<file path="src/rtl/reg_dump_pkg.sv">
// Shared types and helpers for the register-dump UART transmitter.
package reg_dump_pkg;

  typedef enum logic [2:0] {IDLE, LOAD, START, DATA, STOP, FIN} state_t;

  typedef struct packed {
    logic       vld;
    logic [7:0] data;
  } tx_req_t;

  localparam logic [7:0] ASCII_CR = 8'h0D;
  localparam logic [7:0] ASCII_LF = 8'h0A;

  // The frame sequencer preloads during the second-to-last stop cycle, so a bit
  // must last at least two clocks; slower ratios are clamped up to two.
  function automatic int clks_per_bit(input int clk_hz, input int baud);
    int cpb;
    cpb = clk_hz / baud;
    return (cpb < 2) ? 2 : cpb;
  endfunction

  function automatic logic [7:0] nib2ascii(input logic [3:0] nib);
    return (nib < 4'd10) ? (8'h30 + {4'h0, nib}) : (8'h37 + {4'h0, nib});
  endfunction

endpackage

</file>
<file path="src/rtl/uart_tx_8n1.sv">
// 8N1 byte serializer: valid/ready byte in, start + 8 data (LSB first) + stop out.
module uart_tx_8n1
  import reg_dump_pkg::*;
#(
  parameter int CPB = 16
) (
  input  logic       iCLK,
  input  logic       iRST_N,
  input  logic       iValid,
  output logic       oReady,
  input  logic [7:0] iData,
  output logic       oTxd,
  output logic       oStop,
  output logic       oNearEnd
);

  localparam int CW = $clog2(CPB);

  state_t          st_q, st_d;
  logic [CW-1:0]   baud_q;
  logic [2:0]      bit_q;
  logic [7:0]      sh_q;
  logic            bit_end;

  assign bit_end = (baud_q == CW'(CPB - 1));

  always_ff @(posedge iCLK or negedge iRST_N) begin
    if (!iRST_N) st_q <= IDLE;
    else         st_q <= st_d;
  end

  always_comb begin
    st_d = st_q;
    case (st_q)
      IDLE:    if (iValid) st_d = START;
      START:   if (bit_end) st_d = DATA;
      DATA:    if (bit_end && bit_q == 3'd7) st_d = STOP;
      STOP:    if (bit_end) st_d = IDLE;
      default: st_d = IDLE;
    endcase
  end

  always_ff @(posedge iCLK or negedge iRST_N) begin
    if (!iRST_N) begin
      baud_q <= '0;
      bit_q  <= '0;
      sh_q   <= '0;
    end else if (st_q == IDLE) begin
      baud_q <= '0;
      bit_q  <= '0;
      if (iValid) sh_q <= iData;
    end else begin
      baud_q <= bit_end ? '0 : baud_q + CW'(1);
      if (bit_end && st_q == DATA) begin
        sh_q  <= {1'b0, sh_q[7:1]};
        bit_q <= bit_q + 3'd1;
      end
    end
  end

  // oNearEnd flags the second-to-last stop cycle so the next byte can be
  // loaded with exactly one idle-high clock between frames.
  always_comb begin
    oTxd     = 1'b1;
    oReady   = 1'b0;
    oStop    = 1'b0;
    oNearEnd = 1'b0;
    case (st_q)
      IDLE:  oReady = 1'b1;
      START: oTxd   = 1'b0;
      DATA:  oTxd   = sh_q[0];
      STOP: begin
        oStop    = 1'b1;
        oNearEnd = (baud_q == CW'(CPB - 2));
      end
      default: ;
    endcase
  end

endmodule

</file>
<file path="src/rtl/reg_dump_uart_tx.sv">
// Walks register addresses 0..NUM_REGS-1 and sends each byte as an 8N1 frame.
// Define REG_DUMP_ASCII_EN to send two uppercase hex chars per register plus CR/LF.
module reg_dump_uart_tx
  import reg_dump_pkg::*;
#(
  parameter int CLK_HZ   = 50000000,
  parameter int BAUD     = 115200,
  parameter int NUM_REGS = 8,
  parameter int ADDR_W   = 3,
  parameter int DATA_W   = 8
) (
  input  logic              iCLK,
  input  logic              iRST_N,
  input  logic              iStart,
  output logic [ADDR_W-1:0] oRa,
  input  logic [DATA_W-1:0] iRd,
  output logic              oTxd,
  output logic              oBusy,
  output logic              oDone
);

  localparam int CPB = clks_per_bit(CLK_HZ, BAUD);
`ifdef REG_DUMP_ASCII_EN
  localparam int FRAMES = 2 * NUM_REGS + 2;
`else
  localparam int FRAMES = NUM_REGS;
`endif
  localparam int FW = $clog2(FRAMES + 1);

  state_t            st_q, st_d;
  logic [FW-1:0]     frm_q, frm_nxt;
  logic [ADDR_W-1:0] ra_q, ra_nxt;
  logic [7:0]        tx_q, ld_char;
  tx_req_t           req;
  logic              tx_ready, tx_stop, tx_near;
  logic              more, adv;

  assign more    = (frm_q != FW'(FRAMES - 1));
  assign adv     = tx_near && more && (st_q == DATA || st_q == STOP);
  assign frm_nxt = frm_q + FW'(1);

`ifdef REG_DUMP_ASCII_EN
  logic [7:0] byte_q;

  // Address only moves on the high-nibble char; it parks on the last register during CR/LF.
  assign ra_nxt = (frm_nxt < FW'(2 * NUM_REGS)) ? ADDR_W'(frm_nxt >> 1) : ra_q;

  always_ff @(posedge iCLK or negedge iRST_N) begin
    if (!iRST_N) byte_q <= '0;
    else if (st_q == LOAD && !frm_q[0] && frm_q < FW'(2 * NUM_REGS)) byte_q <= iRd;
  end

  always_comb begin
    if (frm_q == FW'(FRAMES - 1))      ld_char = ASCII_LF;
    else if (frm_q == FW'(FRAMES - 2)) ld_char = ASCII_CR;
    else if (frm_q[0])                 ld_char = nib2ascii(byte_q[3:0]);
    else                               ld_char = nib2ascii(iRd[7:4]);
  end
`else
  assign ra_nxt = ADDR_W'(frm_nxt);

  always_comb ld_char = iRd;
`endif

  always_ff @(posedge iCLK or negedge iRST_N) begin
    if (!iRST_N) st_q <= IDLE;
    else         st_q <= st_d;
  end

  always_comb begin
    st_d = st_q;
    case (st_q)
      IDLE:  if (iStart) st_d = LOAD;
      LOAD:  st_d = START;
      START: if (tx_ready) st_d = DATA;
      DATA: begin
        if (adv)          st_d = LOAD;
        else if (tx_stop) st_d = STOP;
      end
      STOP: begin
        if (adv)                    st_d = LOAD;
        else if (!more && tx_ready) st_d = FIN;
      end
      FIN:     st_d = IDLE;
      default: st_d = IDLE;
    endcase
  end

  always_ff @(posedge iCLK or negedge iRST_N) begin
    if (!iRST_N) begin
      frm_q <= '0;
      ra_q  <= '0;
      tx_q  <= '0;
    end else begin
      if (st_q == IDLE && iStart) begin
        frm_q <= '0;
        ra_q  <= '0;
      end
      if (adv) begin
        frm_q <= frm_nxt;
        ra_q  <= ra_nxt;
      end
      if (st_d == FIN)  ra_q <= '0;
      if (st_q == LOAD) tx_q <= ld_char;
    end
  end

  always_comb begin
    oBusy    = 1'b1;
    oDone    = 1'b0;
    req.vld  = (st_q == START);
    req.data = tx_q;
    case (st_q)
      IDLE: oBusy = 1'b0;
      FIN: begin
        oBusy = 1'b0;
        oDone = 1'b1;
      end
      default: ;
    endcase
  end

  assign oRa = ra_q;

  uart_tx_8n1 #(.CPB(CPB)) u_tx (
    .iCLK     (iCLK),
    .iRST_N   (iRST_N),
    .iValid   (req.vld),
    .oReady   (tx_ready),
    .iData    (req.data),
    .oTxd     (oTxd),
    .oStop    (tx_stop),
    .oNearEnd (tx_near)
  );

endmodule

</file>
<file path="config.mk">
export PLATFORM = asap7
export DESIGN_NAME = reg_dump_uart_tx
export DESIGN_NICKNAME = d
export VERILOG_FILES = /design/src/rtl/reg_dump_pkg.sv /design/src/rtl/uart_tx_8n1.sv /design/src/rtl/reg_dump_uart_tx.sv
export SDC_FILE = /design/constraint.sdc
export NUM_CORES = 1
export LEC_CHECK = 0
export BUFFER_PORTS_ARGS = -buffer_cell BUFx2_ASAP7_75t_R
export CORE_MARGIN = 1.2
export CORE_UTILIZATION = 56
export CORNER = WC
export CTS_BUF_LIST = BUFx8_ASAP7_75t_R
export DETAILED_ROUTE_END_ITERATION = 12
export HOLD_SLACK_MARGIN = 8.0
export PLACE_DENSITY = 0.8
export SYNTH_ARGS = -nofsm -noshare
export SYNTH_HDL_FRONTEND = slang
export SYNTH_HIERARCHICAL = 1
export SYNTH_MINIMUM_KEEP_SIZE = 0
export SYNTH_SLANG_ARGS = --single-unit
</file>
<file path="constraint.sdc">
# times in ps, capacitances in fF
create_clock -name iCLK -period 400 [get_ports iCLK]
set_input_delay 80 -clock iCLK [delete_from_list [all_inputs] [get_ports iCLK]]
set_output_delay 80 -clock iCLK [all_outputs]
set_load 5 [all_outputs]
</file>
# --- Word-level counts from Yosys, hierarchy flattened ---
# Cells that the tools add are included.
# W data, S select, Z words.
totals:
  ff_bits: 41
  out_inout_bits: 6
  word_cells: 74
op_classes:
  add_sub_neg: 3
  reduce_logical: 16
  n_eq_ne: 17
  mux: 30
op_table:
  columns: ["operator", "n"]
  rows:
  - ["$mux W3", 15]
  - ["$mux W8", 3]
  - ["$eq A9 B9 Y1 const B", 2]
  - ["$mux W9", 2]
  - ["$eq A3 B3 Y1 const B", 5]
  - ["$pmux W3 S5", 1]
  - ["$eq A3 B2 Y1 const B", 4]
  - ["$pmux W3 S4", 1]
  - ["$add A9 B1 Y9 const B", 1]
  - ["$mux W4", 2]
  - ["$ne A2 B1 Y1 const B", 4]
  - ["$logic_and A1 B1 Y1", 6]
  - ["$logic_not A3 Y1", 2]
  - ["$mux W1", 5]
  - ["$add A4 B1 Y4 const B", 1]
  - ["$ne A4 B3 Y1 const B", 1]
  - ["$reduce_and A4 Y1", 1]
  - ["$reduce_bool A2 Y1", 2]
  - ["$add A3 B1 Y3 const B", 1]
  - ["$eq A3 B1 Y1 const B", 1]
  - ["$reduce_bool A3 Y1", 1]
  - ["$pmux W1 S2", 1]
  - ["$reduce_and A2 Y1", 1]
  - ["$reduce_or A2 Y1", 1]
  - ["other kinds (2)", 2]

# --- Longest topological paths before layout ---
# Gate-level depths: netlist (run 1).
depth:
  ltp_word: 8
  depth_mapped: 9
  depth_no_buf: 8

# --- Cells and area by module ---
# Netlist (run 1), hierarchy kept.
modules_own_cells:
  columns: ["mod", "instances", "cells_each", "seq_area_each_um2", "area_per_inst_um2"]
  rows:
  - ["uart_tx_8n1", 1, 118, 8.719, 17.525]
  - ["reg_dump_uart_tx", 1, 92, 6.823, 13.239]

# --- Worst setup path after synthesis (run 1) ---
# No wires, ideal clock.
synth_path:
  path_kind: "reg2reg"
  startpoint: "register u_tx.baud_q[7]"
  endpoint: "register, netlist name st_q[0]"
  stages_incl_launch_ff: 10
  arrival_time_ps: 424.0
  required_time_ps: 364.6
  slack_ps: -59.4
  path_cell_list: "DFFASRHQNx1 -> INVx1 -> AND3x1 -> AND2x2 -> AND4x2 -> OA21x2 -> OA21x2 -> BUFx6f -> OR2x6 -> AO221x2"
synth_rtl:
  columns: ["item", "line", "text"]
  rows:
  - ["start: declaration", "uart_tx_8n1.sv:20", "logic [CW-1:0] baud_q;"]
  - ["start signal: assignment", "uart_tx_8n1.sv:53", "baud_q <= bit_end ? '0 : baud_q + CW'(1);"]

# --- Final worst setup path (run 1) ---
layout_path:
  startpoint: "register u_tx.baud_q[4]"
  endpoint: "register ra_q[0], in the netlist oRa[0]"
layout_via:
  elab_chain_len: 8
  word_cells_on_any_way: 11
  classes_between: "eq/ne (2); mux (6); reduce/logical (3)"
layout_lines:
  columns: ["item", "line", "text"]
  rows:
  - ["$eq A9 B9 Y1 (*)", "uart_tx_8n1.sv:74", "oNearEnd = (baud_q == CW'(CPB - 2));"]
  - ["$mux W1 (*)", "uart_tx_8n1.sv:68", "case (st_q)"]
  - ["net tx_near", "reg_dump_uart_tx.sv:35", "logic tx_ready, tx_stop, tx_near;"]
  - ["$logic_and A1 B1 Y1 (*) (2 in a row)", "reg_dump_uart_tx.sv:39", "assign adv = tx_near && more && (st_q == DATA || st_q == STOP);"]
  - ["$mux W3 (on tied branches)", "reg_dump_uart_tx.sv:81, reg_dump_uart_tx.sv:77", null]
  - ["$pmux W3 S5", "reg_dump_uart_tx.sv:72", "case (st_q)"]
  - ["$eq A3 B3 Y1", "reg_dump_uart_tx.sv:103", "if (st_d == FIN) ra_q <= '0;"]
  - ["$reduce_bool A3 Y1 (no source line) / $mux W3 (equally long branches)", null, null]
  - ["end signal: assignment", "reg_dump_uart_tx.sv:101", "ra_q <= ra_nxt;"]
  - ["end: declaration", "reg_dump_uart_tx.sv:32", "logic [ADDR_W-1:0] ra_q, ra_nxt;"]
# Mark *: on every way through the listed nets, which the timed path passes. The rest lies on a longest branch.
# A chain may end at the register's enable or synchronous reset.

==> metrics.md, run 1 <==
| Metric | Value |
|---|---|
| Num CTS Buffers | `5` |
| Design Power | `279 uW` |
| Max H-tree Level | `2` |
| DRT antenna net count | `0` |
| Minimum clock period after layout | `434 ps` |
| Worst Max-Slew Pin Slew | `125 ps` |
| P&R area growth vs syn | `28.3%` |
| Die W | `9.81 um` |
| Worst vdd ir | `1.79 mV` |
| M3 routed WL | `287 um` |
| P_leak | `443 nW` |
| Worst-Skew Late Latency | `68 ps` |
| Power Density | `7070 mW/mm^2` |
| Drt wl/cell | `1.56 um` |
| Die H | `9.81 um` |
| Tcrit/Tclk final | `1.09` |
| Slew margin rel. | `0.608` |
| GR Overflow Total | `0` |
| Synth Instances | `210` |
| Die area | `96.3 sq um` |
| Setup crit end kind | `register` |
| Avg Synthesized Cell Area | `0.146 sq um` |
| Clock slew at reported path FFs | `23 ps` |
| Initial Util | `0.597` |
| Routability cong. | `0.543` |
| Max Used Layer | `M5` |
| IO Port Bufs | `16` |
| DRT iter0 DRCs | `79` |
| Most used cell, CP | `OA21x2` |
| Total wire length | `563 um` |
| Final cell utilization of the core | `0.766` |
| Clock Path Buffers | `2` |
| M4 Routed Length | `54 um` |
| Sequential fraction of the synthesis area | `0.505` |
| Outcome | `finished, violations left` |
| Cell at the root of the clock tree | `BUFx8` |
| Worst stage delay on the critical path | `99 ps` |
| Number of synthesis warnings | `33` |
| CTS sink cnt | `41` |
| Crit Path Category | `reg2reg` |
| DP HPWL | `407 um` |
| Max Cap Viol | `0` |
| Mapped cell area | `30.8 sq um` |
| TritonCTS clock tree | `built` |
| Commonest non-fill, non-tap cells in the layout | `44 x BUFx2, 41 x DFFASRHQNx1, 41 x TIEHIx1` |
| Largest net degree at the start of global routing | `28` |
| Crit path required time | `459 ps` |
| Rows | `26` |
| Final count of negative-setup-slack endpoints | `18` |
| Crit-path cells | `NOR2x1 -> AND3x1 -> AND2x2 -> AND4x2 -> OA21x2 -> OA21x2 -> BUFx6f -> OR3x1 -> OAI21x1` |
| RSZ-0062 raised after global routing | `yes` |
| Max Freq | `2300 MHz` |
| Io pins | `17` |
| Failing checks | `setup timing` |
| Flops & latches, synth | `41` |
| Vias | `2276` |
| DRC violations left | `0` |
| First-pass GRT wire length | `940 um` |
| Total track usage | `0.0746` |
| Final #Nets | `318` |
| Commonest non-fill, non-tap cell in the layout | `BUFx2` |
| 1st-pass router iterations | `4` |
| Largest fanout on the critical path | `5` |
| ANT cells | `0` |
| Final Hold Vio Count | `0` |
| Max Slew Vio Count | `0` |
| Skew final | `2.94 ps` |
| Core area | `51.6 sq um` |
| M2 wire length | `205 um` |
| Vias in the first global route | `2097` |
| CP max-delay cell | `DFFASRHQNx1` |
| Vias/cell | `6.32` |
| Share of layout cells above drive strength 1 | `0.347` |
| Startpoint types | `register` |
| Fin worst setup slack | `-34.1 ps` |
| Worst min-delay path class | `in2async` |
| Netlist cell types | `36` |
| Arr. time, crit path | `493 ps` |
==> cell usage after synthesis (all sizes together) <==
cell | instances | share of area
OA21 | 5 | 0.017
NAND2 | 10 | 0.028
NAND3 | 3 | 0.016
AND2 | 5 | 0.014
AND3 | 18 | 0.052
OAI21 | 9 | 0.034
OR2 | 4 | 0.015
XOR2 | 2 | 0.010
NOR2 | 12 | 0.034
AOI21 | 1 | 0.0038
INV | 38 | 0.055
BUF | 10 | 0.028
OAI22 | 1 | 0.0047
OA211 | 3 | 0.011
AND4 | 3 | 0.010
AO32 | 1 | 0.0038
AND5 | 2 | 0.0076
AO221 | 1 | 0.0052
OR3 | 12 | 0.035
TIEHI | 2 | 0.0028
XNOR2 | 2 | 0.011
AO21 | 11 | 0.032
AO22 | 1 | 0.0043
AO222 | 7 | 0.040
DFFASRHQN | 41 | 0.51
OR4 | 6 | 0.020
==> routing by layer <==
layer / vias to the layer above / GRT usage
M3: 139 / 0.143
M4: 19 / 0.0275
M5: 0 / 0.0216
M1: 857 / -
M7: - / 0
M2: 1261 / 0.172
M6: 0 / 0
==> where the power goes <==
part | internal [mW] | switching [mW] | total (mW)
registers | 0.102 | 0.0144 | 0.117
logic | 0.0481 | 0.0419 | 0.0903
clock network | 0.0410 | 0.0312 | 0.0721
total | 0.191 | 0.0874 | 0.279
==> metrics by stage <==
stage	TNS [ps]	hold slack (ps)	setup WS, ps	std cells	area (sq um)
final	-356	18.2	-34.1	360	39.5
after global routing	-587	19.8	-47.4	360	39.5
after CTS	-285	19.2	-26.6	354	38.9
after detailed placement	-282	83.8	-23.8	342	37.1
after global placement	-207	83.4	-16.5	342	37.1
after floorplan	-308	51.8	-56.2	249	32.5
==> kinds of logic after synthesis <==
family / count (synthesis) / synth area share
xor gates and xnor gates: 4 / 0.0213
and+or+nand+nor: 75 / 0.232
AOI/OAI and AO/OA: 40 / 0.155
DFF: 41 / 0.505
buffers and inverters: 48 / 0.0829
other: 2 / 0.00284
==> area by class of cell <==
cell class                 instances  area (sq um)
clock buffer                       6          1.05
clock inverter                     2         0.117
fill                             264          12.1
inverter                          38          1.71
multi-input combinational        119          12.8
sequential                        41          15.5
tap                               52          1.52
tie                               41          1.79
timing repair buffer              61          4.93
==> worst max-delay path, delay by kind of cell (launching register included) <==
| family | cells | cell delay (ps) |
|---|---|---|
| DFF | 1 | 99 |
| buffers and inverters | 1 | 34 |
| AOI/OAI and AO/OA | 3 | 100 |
| and+or+nand+nor | 5 | 190 |
==> what timing repair did <==
action | in CTS | in global routing
gates cloned | 0 | 0
resized for setup | 5 | 8
setup buffers | 4 | 6
hold buffers | 0 | 0
pin swaps | 4 | 3
setup endpoints to repair | 22 | 23
==> final timing paths <==
kind,to,slack [ps],from,cells after the start
min in group iCLK,tx_q[7]$_DFFE_PN0P_,41,iRd[7],2
setup / recovery,oRa[0]$_DFFE_PN0P_,-34,u_tx/baud_q[4]$_DFF_PN0_,9
hold reg to reg,oRa[2]$_DFFE_PN0P_,84,oRa[2]$_DFFE_PN0P_,1
setup reg to reg,oRa[0]$_DFFE_PN0P_,-34,u_tx/baud_q[4]$_DFF_PN0_,9
hold / removal,frm_q[1]$_DFFE_PN0P_,18,iRST_N,1
max in group asynchronous,u_tx/st_q[2]$_DFFE_PN0P_,256,iRST_N,2
==> sequential cells by signal (all words and copies together) (netlist names) <==
signal	flops
u_tx/sh_q	8
u_tx/baud_q	9
st_q	3
u_tx/st_q	3
u_tx/bit_q	3
oRa	3
frm_q	4
tx_q	8
No activity file was read; power rests on OpenSTA's default activity.
==> run 2: changes to the inputs <==
--- a/config.mk
+++ b/config.mk
@@ -5,14 +5,16 @@
 export SDC_FILE = /design/constraint.sdc
 export NUM_CORES = 1
 export LEC_CHECK = 0
+export ABC_AREA = 1
 export BUFFER_PORTS_ARGS = -buffer_cell BUFx2_ASAP7_75t_R
+export CAP_MARGIN = 30
 export CORE_MARGIN = 1.2
 export CORE_UTILIZATION = 56
 export CORNER = WC
 export CTS_BUF_LIST = BUFx8_ASAP7_75t_R
 export DETAILED_ROUTE_END_ITERATION = 12
 export HOLD_SLACK_MARGIN = 8.0
-export PLACE_DENSITY = 0.8
+export PLACE_DENSITY = 0.79
 export SYNTH_ARGS = -nofsm -noshare
 export SYNTH_HDL_FRONTEND = slang
 export SYNTH_HIERARCHICAL = 1
==> run 2 against run 1 <==
The flow still finishes with violations (setup timing). Largest cell class is now multi-input combinational cells. Clock power down 1%. Cell count up 12%. Wire length down 0.18%. Critical endpoint is now oBusy. Non-clock buffer count down 12. Design area up 15%.
==> metrics.md, run 2 <==
| Metric | Value |
|---|---|
| GR Overflow Total | `0 (unchanged)` |
| Vias in the first global route | `2165 (+3.2%)` |
| CTS sink cnt | `41 (unchanged)` |
| DRC violations left | `0 (unchanged)` |
| Final #Nets | `357 (+12%)` |
| DRT antenna net count | `0 (unchanged)` |
| Synth top area share | `0.415 (-0.0898)` |
| Final count of negative-setup-slack endpoints | `1 (-17)` |
| Outcome | `finished, violations left` |
| Worst min-delay path class | `in2async` |
| Cell at the root of the clock tree | `BUFx8` |
| Skew final | `3.08 ps (+0.141 ps)` |
| Worst reg-to-reg setup slack | `8 ps (+42 ps)` |
| Worst vdd ir | `1.69 mV (-5.8%)` |
| Post-synth ARST share | `1.00 (unchanged)` |
| M2 wire length | `224 um (+9.3%)` |
| Final Cell Area | `45.2 sq um (+15%)` |
| Arr. time, crit path | `324 ps (-169 ps)` |
| Worst Reg-to-Reg Cells | `9 (unchanged)` |
| Vias | `2302 (+1.1%)` |
| Adder-cell share of the synthesized area | `0 (unchanged)` |
| Max FFs per register | `9 (unchanged)` |
| Switch share | `0.250 (-0.0629)` |
| Largest fanout on the critical path | `4 (-1)` |
| Logic gate share of total power | `0.074 (-0.249)` |
| Worst hold margin | `18.1 ps (-0.0333 ps)` |
| Synth Instances | `256 (+22%)` |
| Critical path destination | `oBusy` |
| IO Port Bufs | `16 (unchanged)` |
| Biggest regs | `u_tx/baud_q x9, tx_q x8, u_tx/sh_q x8` |
| Die area | `112 sq um (+16%)` |
| Crit path depth | `4 (-5)` |
| TritonCTS clock tree | `built` |
| Mapped cell area | `37.4 sq um (+22%)` |
| Worst stage delay on the critical path | `114 ps (+16 ps)` |
| Clock Path Buffers | `2 (unchanged)` |
| Fin worst setup slack | `-3.92 ps (+30.2 ps)` |
| Clock network fraction of total power | `0.449 (+0.191)` |
| Top delay family on crit path | `flip-flops` |
| Worst r2r src | `u_tx/st_q[1]$_DFFE_PN0P_` |
| Share of layout cells above drive strength 1 | `0.335 (-0.0121)` |
| Synth top cells by count | `41 x DFFASRHQNx1, 33 x INVx1, 32 x NOR2x1` |
| Tcrit/Tclk final | `1.01 (-0.0755)` |
| M3 routed WL | `290 um (+1.0%)` |
| Most flops, register | `u_tx/baud_q` |
| Main combinational cell family by area after synthesis | `simple AND/OR/NAND/NOR gates` |
| Max Slew Vio Count | `0 (unchanged)` |
| Io pins | `17 (unchanged)` |
| Slew margin rel. | `0.640 (+0.0316)` |
| Minimum clock period after layout | `404 ps (-30.2 ps)` |
| Startpoint types | `register` |
| 1st-pass router iterations | `4 (unchanged)` |
| Compound-cell area share of the yosys netlist | `0.187 (+0.0320)` |
| Total track usage | `0.0648 (-0.00974)` |
| Cell internal pwr | `118 uW (-38%)` |
| Number of synthesis warnings | `33 (unchanged)` |
| Routability cong. | `0.583 (+7.4%)` |
| DRT iter0 DRCs | `64 (-19%)` |
| Clock slew at reported path FFs | `23 ps (about the same)` |
| M4 Routed Length | `37 um (-31%)` |
| Top-count cell post-synth | `DFFASRHQNx1` |
| Max Freq | `2480 MHz (+7.5%)` |
| Failing checks | `setup timing` |
| Max Cap Viol | `0 (unchanged)` |
| Crit-path cells | `BUFx3 -> AND2x2 -> AOI21x1 -> BUFx3` |
| R2r endpoint | `oRa[0]$_DFFE_PN0P_` |
| Post-synthesis xor/xnor area fraction | `0.0175 (-0.00379)` |
| Core area | `63.4 sq um (+23%)` |
| Design Power | `159 uW (-43%)` |
| ANT cells | `0 (unchanged)` |
| Die W | `10.6 um (+7.8%)` |
| Largest net degree at the start of global routing | `28 (unchanged)` |
| Post-DP Area | `43.6 sq um (+17%)` |
| Num CTS Buffers | `5 (unchanged)` |
| Synth area leaders | `DFFASRHQNx1 42%, OAI21x1 9.4%, NOR2x1 7.5%` |
| Crit path buf inv count | `2 (+1)` |
| CP max-delay cell | `DFFASRHQNx1` |
| Die H | `10.6 um (+7.8%)` |
| Drt wl/cell | `1.39 um (-11%)` |
| Netlist cell types | `34 (-5.6%)` |
| Top FF cell, synth | `DFFASRHQNx1` |
| Commonest non-fill, non-tap cells in the layout | `41 x DFFASRHQNx1, 41 x TIEHIx1, 38 x BUFx2` |
| RSZ-0062 raised after global routing | `yes` |
| Sw power | `39.6 uW (-55%)` |
| Worst-Skew Late Latency | `67 ps (about the same)` |
| Vias/cell | `5.70 (-9.9%)` |
| Total wire length | `562 um (-0.18%)` |
| Worst Setup SP | `st_q[0]$_DFF_PN0_` |
| Flop pwr share | `0.477 (+0.059)` |
| Flops & latches, synth | `41 (unchanged)` |
| DP HPWL | `442 um (+8.6%)` |
| Max H-tree Level | `2 (unchanged)` |
| Crit path required time | `320 ps (-139 ps)` |
| Initial Util | `0.590 (-0.00684)` |
| Setup crit end kind | `output port` |
| Rows | `29 (+12%)` |
| Crit Path Category | `reg2out` |
| P_leak | `539 nW (+22%)` |
| Most used cell, CP | `BUFx3` |
| P&R area growth vs syn | `20.9%` |
| Avg Synthesized Cell Area | `0.146 sq um (-0.24%)` |
| Power Density | `3510 mW/mm^2 (-50%)` |
| Synth area leader | `DFFASRHQNx1` |
| First-pass GRT wire length | `951 um (+1.2%)` |
| Final Hold Vio Count | `0 (unchanged)` |
| Sequential fraction of the synthesis area | `0.415 (-0.0898)` |
| Worst Max-Slew Pin Slew | `115 ps (-10.1 ps)` |
| Post-synthesis simple-gate area fraction | `0.288 (+0.0558)` |
-- run 2: cells by family after synthesis --
group           Yosys count
other cells               2
xor+xnor                  4
buf+inv                  53
simple gates             93
flops                    41
compound gates           63
-- run 2: final cells by class --
cell class | instances | area (sq um)
tap | 58 | 1.69
sequential | 41 | 15.5
fill | 330 | 18.2
clock inverter | 1 | 0.0437
inverter | 48 | 2.57
timing repair buffer | 49 | 3.94
clock buffer | 6 | 1.05
tie | 41 | 1.79
multi-input combinational | 160 | 18.6
-- run 2: how the worst min path moves through the flow --
stage                             from                   end  slack (ps)  cells past startpoint
floorplan                       iRST_N  frm_q[0]$_DFFE_PN0P_          52                      0
global placement    oRa[0]$_DFFE_PN0P_    oRa[0]$_DFFE_PN0P_          83                      1
detailed placement  oRa[1]$_DFFE_PN0P_    oRa[1]$_DFFE_PN0P_          83                      1
CTS                             iRST_N   tx_q[2]$_DFFE_PN0P_          19                      1
global route                    iRST_N   tx_q[2]$_DFFE_PN0P_          20                      1
finish                          iRST_N   tx_q[2]$_DFFE_PN0P_          18                      1
-- run 2: what timing repair did --
action                                  in CTS  in global routing
gates cloned                                 0                  0
setup buffers                                2                  1
hold endpoints to repair                     0                  0
resized for setup                            9                  6
pin swaps                                    3                  3
endpoints found under the setup margin       9                 11
hold buffers                                 0                  0
-- run 2: routing by layer --
layer / up-vias / track usage / part of all wire
M4: 10 / 0.0189 / 0.066
M1: 935 / - / -
M7: - / 0 / 0
M2: 1263 / 0.155 / 0.40
M6: 0 / 0 / 0
M3: 94 / 0.128 / 0.52
M5: 0 / 0.0136 / 0.016
-- run 2: power by group through the flow --
stage / logic, mW / registers [mW] / clock network, mW
6_report: 0.0118 / 0.0757 / 0.0711
5_1_grt: 0.0126 / 0.0758 / 0.0740
4_1_cts: 0.0116 / 0.0757 / 0.0708
3_5_place_dp: 0.0116 / 0.0773 / 0
3_3_place_gp: 0.0114 / 0.0772 / 0
2_1_floorplan: 0.00783 / 0.0771 / 0
-- run 2: per-stage QoR --
step / cells / utilization / setup WS (ps) / TNS, ps
after floorplan: 295 / - / -28.7 / -331
after global placement: 394 / 0.687 / 0.172 / 0
after detailed placement: 394 / 0.687 / -8.13 / -28.2
after CTS: 403 / 0.709 / -2.11 / -2.11
after global routing: 404 / 0.713 / -11.3 / -42.1
final: 404 / 0.713 / -3.92 / -3.92
